## src/rtl/eth_rx_pkg.sv

```systemverilog
// Shared types and width constants for the Ethernet RX dispatcher.
//   rx_state_e : dispatcher FSM states
//   beat_t     : one Avalon-ST beat (data, sop, eop, empty, error)
package eth_rx_pkg;

  localparam int unsigned MAX_DATA_W = 256;  // beat_t data field; DATA_W must not exceed this
  localparam int unsigned EMPTY_W    = 5;
  localparam int unsigned ERR_W      = 6;

  typedef enum logic [1:0] {
    StIdle,
    StFwd,
    StDrop
  } rx_state_e;

  typedef struct packed {
    logic [MAX_DATA_W-1:0] data;
    logic                  sop;
    logic                  eop;
    logic [EMPTY_W-1:0]    empty;
    logic [ERR_W-1:0]      error;
  } beat_t;

endpackage

```

## src/rtl/eth_rx_out_reg.sv

```systemverilog
// Single-entry output register for one NIC stream.
//   clk_i, rst_ni : clock, async active-low reset
//   wr_i, beat_i  : write strobe and beat to capture (only honoured when can_load_o)
//   ready_i       : downstream NIC ready
//   can_load_o    : register is empty or is being drained this cycle
//   valid_o,beat_o: registered stream output
import eth_rx_pkg::*;

module eth_rx_out_reg (
  input  logic  clk_i,
  input  logic  rst_ni,
  input  logic  wr_i,
  input  beat_t beat_i,
  input  logic  ready_i,
  output logic  can_load_o,
  output logic  valid_o,
  output beat_t beat_o
);

  logic  valid_q;
  beat_t beat_q;

  assign can_load_o = !valid_q || ready_i;
  assign valid_o    = valid_q;
  assign beat_o     = beat_q;

  always_ff @(posedge clk_i or negedge rst_ni) begin
    if (!rst_ni) begin
      valid_q <= 1'b0;
      beat_q  <= '0;
    end else if (can_load_o) begin
      valid_q <= wr_i;
      if (wr_i) beat_q <= beat_i;
    end
  end

endmodule

```

## src/rtl/eth_rx_dispatcher.sv

```systemverilog
// Steers whole frames from one MAC RX Avalon-ST stream to NUM_NICS NIC streams.
//   clk, reset_n           : MAC RX clock, async active-low reset
//   rx_*_in / rx_ready_out : input stream (ready latency 0)
//   nic_*_out / nic_ready_in : per-NIC registered output streams
//   steer_mode_in          : 0 = round-robin, 1 = static steer_idx_in
//   frame_cnt_out, drop_cnt_out, proto_err_cnt_out : wrapping statistics
import eth_rx_pkg::*;

module eth_rx_dispatcher #(
  parameter  int unsigned NUM_NICS = 3,
  parameter  int unsigned DATA_W   = 256,
  parameter  int unsigned CNT_W    = 32,
  localparam int unsigned IdxW     = (NUM_NICS > 1) ? $clog2(NUM_NICS) : 1
) (
  input  logic                               clk,
  input  logic                               reset_n,
  input  logic [DATA_W-1:0]                  rx_data_in,
  input  logic                               rx_valid_in,
  input  logic                               rx_sop_in,
  input  logic                               rx_eop_in,
  input  logic [EMPTY_W-1:0]                 rx_empty_in,
  input  logic [ERR_W-1:0]                   rx_error_in,
  output logic                               rx_ready_out,
  output logic [NUM_NICS-1:0][DATA_W-1:0]    nic_data_out,
  output logic [NUM_NICS-1:0]                nic_valid_out,
  output logic [NUM_NICS-1:0]                nic_sop_out,
  output logic [NUM_NICS-1:0]                nic_eop_out,
  output logic [NUM_NICS-1:0][EMPTY_W-1:0]   nic_empty_out,
  output logic [NUM_NICS-1:0][ERR_W-1:0]     nic_error_out,
  input  logic [NUM_NICS-1:0]                nic_ready_in,
  input  logic                               steer_mode_in,
  input  logic [IdxW-1:0]                    steer_idx_in,
  output logic [NUM_NICS-1:0][CNT_W-1:0]     frame_cnt_out,
  output logic [CNT_W-1:0]                   drop_cnt_out,
  output logic [CNT_W-1:0]                   proto_err_cnt_out
);

  rx_state_e                        state_q;
  logic [IdxW-1:0]                  tgt_q, rr_q, rr_next, sop_tgt;
  logic                             active_q;  // holds ready low through the first cycle out of reset
  logic [NUM_NICS-1:0][CNT_W-1:0]   frame_cnt_q;
  logic [CNT_W-1:0]                 drop_cnt_q, proto_cnt_q;
  logic                             sop_tgt_ok, idle_drop, xfer;
  logic [NUM_NICS-1:0]              can_load, wr;
  beat_t                            fwd_beat;
  beat_t [NUM_NICS-1:0]             out_beat;

  assign sop_tgt    = steer_mode_in ? steer_idx_in : rr_q;
  assign sop_tgt_ok = (32'(sop_tgt) < NUM_NICS);
  assign idle_drop  = !rx_sop_in || !sop_tgt_ok;
  assign rr_next    = (32'(rr_q) == NUM_NICS - 1) ? '0 : rr_q + 1'b1;
  assign xfer       = rx_valid_in && rx_ready_out;

  always_comb begin
    rx_ready_out = 1'b0;
    unique case (state_q)
      StIdle:  rx_ready_out = idle_drop || can_load[sop_tgt];
      StFwd:   rx_ready_out = can_load[tgt_q];
      StDrop:  rx_ready_out = 1'b1;
      default: rx_ready_out = 1'b0;
    endcase
    rx_ready_out = rx_ready_out && active_q;
  end

  always_comb begin
    fwd_beat                    = '0;
    fwd_beat.data[DATA_W-1:0]   = rx_data_in;
    // A stray SOP inside a frame is passed on as a continuation beat.
    fwd_beat.sop                = rx_sop_in && (state_q == StIdle);
    fwd_beat.eop                = rx_eop_in;
    fwd_beat.empty              = rx_empty_in;
    fwd_beat.error              = rx_error_in;
    wr                          = '0;
    if (xfer) begin
      if (state_q == StIdle && !idle_drop) wr[sop_tgt] = 1'b1;
      else if (state_q == StFwd)           wr[tgt_q]   = 1'b1;
    end
  end

  always_ff @(posedge clk or negedge reset_n) begin
    if (!reset_n) begin
      state_q     <= StIdle;
      tgt_q       <= '0;
      rr_q        <= '0;
      active_q    <= 1'b0;
      frame_cnt_q <= '0;
      drop_cnt_q  <= '0;
      proto_cnt_q <= '0;
    end else begin
      active_q <= 1'b1;
      if (xfer) begin
        unique case (state_q)
          StIdle: begin
            if (!rx_sop_in) begin
              proto_cnt_q <= proto_cnt_q + CNT_W'(1);
              if (!rx_eop_in) state_q <= StDrop;
            end else if (!sop_tgt_ok) begin
              drop_cnt_q <= drop_cnt_q + CNT_W'(1);
              if (!rx_eop_in) state_q <= StDrop;
            end else begin
              tgt_q <= sop_tgt;
              rr_q  <= rr_next;
              if (rx_eop_in) frame_cnt_q[sop_tgt] <= frame_cnt_q[sop_tgt] + CNT_W'(1);
              else           state_q <= StFwd;
            end
          end
          StFwd: begin
            if (rx_sop_in) proto_cnt_q <= proto_cnt_q + CNT_W'(1);
            if (rx_eop_in) begin
              frame_cnt_q[tgt_q] <= frame_cnt_q[tgt_q] + CNT_W'(1);
              state_q            <= StIdle;
            end
          end
          StDrop: if (rx_eop_in) state_q <= StIdle;
          default: state_q <= StIdle;
        endcase
      end
    end
  end

  assign frame_cnt_out     = frame_cnt_q;
  assign drop_cnt_out      = drop_cnt_q;
  assign proto_err_cnt_out = proto_cnt_q;

  for (genvar i = 0; i < NUM_NICS; i++) begin : g_nic
    eth_rx_out_reg u_out_reg (
      .clk_i      (clk),
      .rst_ni     (reset_n),
      .wr_i       (wr[i]),
      .beat_i     (fwd_beat),
      .ready_i    (nic_ready_in[i]),
      .can_load_o (can_load[i]),
      .valid_o    (nic_valid_out[i]),
      .beat_o     (out_beat[i])
    );
    assign nic_data_out[i]  = out_beat[i].data[DATA_W-1:0];
    assign nic_sop_out[i]   = out_beat[i].sop;
    assign nic_eop_out[i]   = out_beat[i].eop;
    assign nic_empty_out[i] = out_beat[i].empty;
    assign nic_error_out[i] = out_beat[i].error;
  end

endmodule

```

## config.mk

```make
export PLATFORM = asap7
export DESIGN_NAME = eth_rx_dispatcher
export DESIGN_NICKNAME = d
export VERILOG_FILES = /design/src/rtl/eth_rx_pkg.sv /design/src/rtl/eth_rx_out_reg.sv /design/src/rtl/eth_rx_dispatcher.sv
export SDC_FILE = /design/constraint.sdc
export NUM_CORES = 2
export LEC_CHECK = 0
export BUFFER_PORTS_ARGS = -buffer_cell BUFx2_ASAP7_75t_R
export CAP_MARGIN = 20
export CORE_AREA = 1 1 41.4 41.6
export CORNER = BC
export CTS_CLUSTER_DIAMETER = 20
export DETAILED_ROUTE_END_ITERATION = 6
export DIE_AREA = 0 0 42.4 42.6
export HOLD_SLACK_MARGIN = 15.0
export PLACE_DENSITY = 0.69
export SETUP_SLACK_MARGIN = 15.0
export SLEW_MARGIN = 10
export SYNTH_ARGS = -nofsm -noshare
export SYNTH_HDL_FRONTEND = slang
export SYNTH_SLANG_ARGS = --single-unit
```

## constraint.sdc

```tcl
# times in ps, capacitances in fF
create_clock -name clk -period 703 [get_ports clk]
set_input_delay 210.9 -clock clk [delete_from_list [all_inputs] [get_ports clk]]
set_output_delay 210.9 -clock clk [all_outputs]
set_load 1 [all_outputs]
```

* Yosys cells after proc, flatten, opt, wreduce, memory -nomap -nowiden
Index checks and enable logic that the tools add are counted.
** Word-level totals
- Input bits :: 278
- Bits in read-only memories :: 0
- Latch bits :: 0
- Flip-flop bits (word level) :: 977
- RAM bits :: 0
- Output and inout bits :: 971
- Logic and storage cells :: 115
- Memories :: 0
** Cells by class
- Eq/ne operators :: 11
- Div/mod/pow operators :: 0
- Order comparisons :: 5
- Shift-type cells :: 0
- Reduce and logical (&&, ||, !) cells :: 28
- Bitwise logic cells :: 1
- Add/subtract/negate cells :: 5
- $mul :: 0
- Mux-type cells :: 38
** Operators by type and width (number)
- two-way mux 96 bit :: 4
- bitwise mux 96 bit :: 2
- two-way mux 32 bit :: 6
- case mux 96 bit (2 select lines) :: 1
- adder 32 x 1 -> 32 bit (second input constant) :: 4
- binary-select mux 32 bit (select 2 bit) :: 2
- demux 32 bit (select 2 bit) :: 2
- case mux 32 bit (2 select lines) :: 1
- two-way mux 2 bit :: 7
- inequality test 2 bit (second input constant) :: 6
- AND reduction 4 bit :: 3
- two-way mux 3 bit :: 3
- logical AND 1 bit :: 6
- zero test 1 bit :: 6
- less-than comparator 2 x 3 -> 1 bit (second input constant) :: 2
- AND reduction 2 bit :: 3
- AND reduction 6 bit :: 1
- logical OR 1 bit :: 5
- binary-select mux 1 bit (select 2 bit) :: 2
- demux 1 bit (select 2 bit) :: 2
- == test 2 bit (second input constant) :: 2
- greater-or-equal comparator 2 x 1 -> 1 bit (second input constant) :: 2
- two-way mux 1 bit :: 4
- inequality test 4 bit (second input constant) :: 1
- 11 further kinds :: 11

* Logic depth before layout (Yosys ltp)
- Word-level depth :: 10
- Mapped depth :: 13
- Mapped depth without buffers :: 9

* Cells and area by module
From an unflattened synthesis, not the netlist that was laid out.
** Second synthesis, totals
- Cells, all modules :: 4905
- Area, all modules :: 711.096 µm²
** Modules (own cells, without submodules)
- eth_rx_out_reg :: area each 178.853 µm², cells an instance 1202, sequential area each 102.352 µm², times used 3
- eth_rx_dispatcher :: area each 174.537 µm², cells an instance 1299, sequential area each 63.306 µm², times used 1

* Least setup slack after synthesis
Ideal clock, no wire load.
- Path type :: input to output
- Start point :: in steer_mode_in
- End point :: out rx_ready_out
- Data required time :: 492.1 ps
- Cell stages on the path :: 7
- Path slack :: 168.7 ps
- Arrival :: 323.4 ps
- Path through :: OR2x2 BUFx6f NAND2x2 AO221x1 AO221x1 BUFx3 INVx2
** Between the ends
- Cells in the longest elaborated chain, start to end :: 7
- Elaborated cells between the ends (all ways) :: 9
** Ends and longest elaborated chain
- from (decl) :: RTL line eth_rx_dispatcher.sv:31 : input logic steer_mode_in,
- two-way mux 2 bit (*) :: RTL line eth_rx_dispatcher.sv:48 : assign sop_tgt = steer_mode_in ? steer_idx_in : rr_q;
- less-than comparator 2 bit :: RTL line eth_rx_dispatcher.sv:49 : assign sop_tgt_ok = (32'(sop_tgt) < NUM_NICS);
- zero test 1 bit
- logical OR 1 bit :: RTL line eth_rx_dispatcher.sv:50 : assign idle_drop = !rx_sop_in || !sop_tgt_ok;
- logical OR 1 bit (*) :: RTL line eth_rx_dispatcher.sv:57 : StIdle: rx_ready_out = idle_drop || can_load[sop_tgt];
- case mux 1 bit (3 select lines) (*) :: RTL line eth_rx_dispatcher.sv:56 : unique case (state_q)
- logical AND 1 bit (*) :: RTL line eth_rx_dispatcher.sv:62 : rx_ready_out = rx_ready_out && active_q;
- to (decl) :: RTL line eth_rx_dispatcher.sv:23 : output logic rx_ready_out,
Every way passes the cells marked *; elsewhere a longest branch is shown, timed or not. The select of a mux whose other input is x is not followed.

* Final worst setup path
Ends and elaborated chain as after synthesis.

==> flow_summary.ini <==
[status]
outcome = finished clean

[pwr]
power.density_nw_per_um2 = 10200
vdd_ir_drop_max_uv = 3390
total_leakage_power_uw = 0.390
finalPower_uw = 8540

[global_routing]
m3_usage_pct = 28.9
grt-ovfl-total = 0
grt_pass1_wl_mm = 32.4
busiest_layer = M2
grt_pass1_vias = 47800
use_m2_pct = 31.6
grt_use_m4_pct = 7.97
track_usage_pct = 14.8
grt_max_degree = 146

[setup_path]
cp_data_required_time_ps = 492
cp-start-kind = input pin
ff2ff_path_depth = 8
end_kind = primary output
critPathMaxFanout = 26
crit_arrival_ps = 395
path_class = input pin to primary output

[sta]
relSlewSlack_pct = 12.8
finalSetupViolations = 0
finalCritPeriodShare_pct = 86.2
tightest_slew_ps = 279
fin_skew_ps = 11.4
rsz0062_at_grt = false
fmax_mhz = 1650
maxSlewViolCount = 0
min_period_ps = 606
tns_ps = 0
final-hold-violation-count = 0
holdWs_ps = 46.7

[hold_path]
hold_class = flip-flop to flip-flop
whs_path_depth = 2

[run]
cap_viol_max_count = 0

[routing]
drc = 0
routedWlPerCell_um = 3.22
viasPerCell = 7.96
wirelength_mm = 23.4
num_vias = 57800
drt_pre_antenna_iters = 5
ant_nets = 0
drt_iter0_markers = 1763

[floorplan]
core-area_sq_um = 1630
initial_utilization_pct = 41.8
die_area_sq_um = 1810
boundaryPins = 1249
die_w_um = 42.4
rows = 150
die_h_um = 42.6

[cts]
tritoncts = done
ctsResizeCount = 0
cts_sinks = 977
clk_pin_slew_ps = 15
cts_buffers = 50
htreeDepth = 2
clockBufferDepth = 3
clk_root_buffer_cell = BUFx8
post_cts.repair.setup_buffers = 0
ctsHoldBuffers = 0
clk_latency_ps = 85

[synth]
ys_seq_area_share_pct = 54.2
netlist_top_cells_area = DFFASRHQNx1 54%, AND3x1 12%, AO21x1 11%, INVx1 6.3%, BUFx2 3.7%
syn_area_sq_um = 683
synth_ff_type = DFFASRHQNx1
ys_ff_latch = 977
post_synth_fa_ha_maj_area_fraction_pct = 0
async_flop_share_pct = 100
avgSynthCellArea_sq_um = 0.142
synthCells = 4825
synth_compound_area_share_pct = 16.5
yosysTopAreaCell = DFFASRHQNx1
synth-simple-area-share_pct = 16.4
yosysMostFrequentCell = INVx1
synth_cell_types = 41
yosys_warnings = 1
synth_top_area_share_pct = 54.2
synth_comb_area_leader = compound AO/OA/AOI/OAI gates
synth-xor-area-share_pct = 2.69
synth_common_cells = 983 x INVx1, 977 x DFFASRHQNx1, 917 x AND3x1

[place]
hpwl_mm = 17.4
gp_congestion = 0.625
placed_area_sq_um = 812
port-buffer-count = 1248

[layout]
drive_gt1_share_pct = 25.3
syn2layout_area_growth_pct = 22.2
stdcell_area_sq_um = 834
insertedDiodeCount = 0
layout.nets = 7126
## layout by cell type (no fill, tap or decap), types with 12 or more instances in the layout
cell type	Yosys	final
OR5x1	19	19
AO22x1	38	38
INVx1	983	983
OA21x2	22	22
BUFx6f	3	29
XOR2x2	30	30
OA211x2	33	33
TIEHIx1	1	978
AND4x1	29	29
BUFx16f	0	46
AND3x1	917	917
OR4x1	30	30
OAI21x1	13	13
AO31x2	12	12
AO221x1	43	43
AND2x2	38	38
BUFx3	6	71
AO32x1	47	47
OA22x2	19	19
BUFx2	344	1255
NAND2x1	65	63
XNOR2x2	80	80
AO21x1	879	876
NOR2x1	38	38
OR3x1	59	59
DFFASRHQNx1	977	977
BUFx8	0	18
OR2x2	37	37
## critical path, cell delays in order
cell	delay, ps
BUFx2	17
INVx1	12
OR2x2	40
AO221x1	35
AO221x1	34
INVx2	21
BUFx2	20
## worst paths after layout
path,end,startpoint,slack [ps]
max in group asynchronous,g_nic[2].u_out_reg.beat_o[7]$_DFFE_PN0P_,reset_n,377
hold / removal,g_nic[1].u_out_reg.beat_o[12]$_DFFE_PN0P_,g_nic[1].u_out_reg.beat_o[12]$_DFFE_PN0P_,47
setup reg to reg,g_nic[0].u_out_reg.beat_o[63]$_DFFE_PN0P_,tgt_q[1]$_DFFE_PN0P_,196
hold reg to reg,g_nic[1].u_out_reg.beat_o[12]$_DFFE_PN0P_,g_nic[1].u_out_reg.beat_o[12]$_DFFE_PN0P_,47
setup / recovery,rx_ready_out,steer_mode_in,97
min in group asynchronous,drop_cnt_out[21]$_DFFE_PN0P_,reset_n,131
## cell families after synthesis
| group | count (synthesis) |
|---|---|
| other | 1 |
| XOR/XNOR | 114 |
| flip-flops | 977 |
| AO/OA/AOI/OAI | 1142 |
| buffers and inverters | 1338 |
| AND/OR/NAND/NOR | 1253 |
## routing by layer
metal  vias to the layer above  wire length [um]
M1                       18900                 -
M2                       31500              6780
M3                        6304             10700
M4                        1064              4430
M5                          30              1420
M6                           4                37
M7                           -                 0
## sequential cells by signal, indices dropped and copies added (netlist names)
signal,cells
proto_err_cnt_out,32
frame_cnt_out,96
state_q,2
drop_cnt_out,32
g_nic.u_out_reg.beat_o,807
active_q,1
rr_q,2
tgt_q,2
g_nic.u_out_reg.valid_o,3
## metrics by stage
stage | worst slack [ps] | utilization, % | std cells
4_1_cts | 100 | 51.1 | 7264
2_1_floorplan | 169 | - | 5802
6_report | 97.0 | 51.1 | 7264
3_5_place_dp | 100 | 49.7 | 7172
5_1_grt | 92.6 | 51.1 | 7264
3_3_place_gp | 101 | 49.7 | 7172
## final cells by class
type | count | area (sq um)
multi-input cells | 2509 | 243
inverters | 984 | 43.1
fillers | 8460 | 799
repair buffers | 1348 | 102
tie cells | 978 | 42.8
clock buffers | 81 | 20.6
flip-flops and latches | 977 | 370
well taps | 376 | 11.0
clock inverters | 11 | 1.81
## report_power, final
part	switching [uW]	internal [uW]	leakage [uW]
combinational	1920	1690	0.263
clock	765	838	0.0213
sequential	305	3020	0.107
total	2990	5550	0.390
Note: power is estimated with default switching activity, not from simulation.
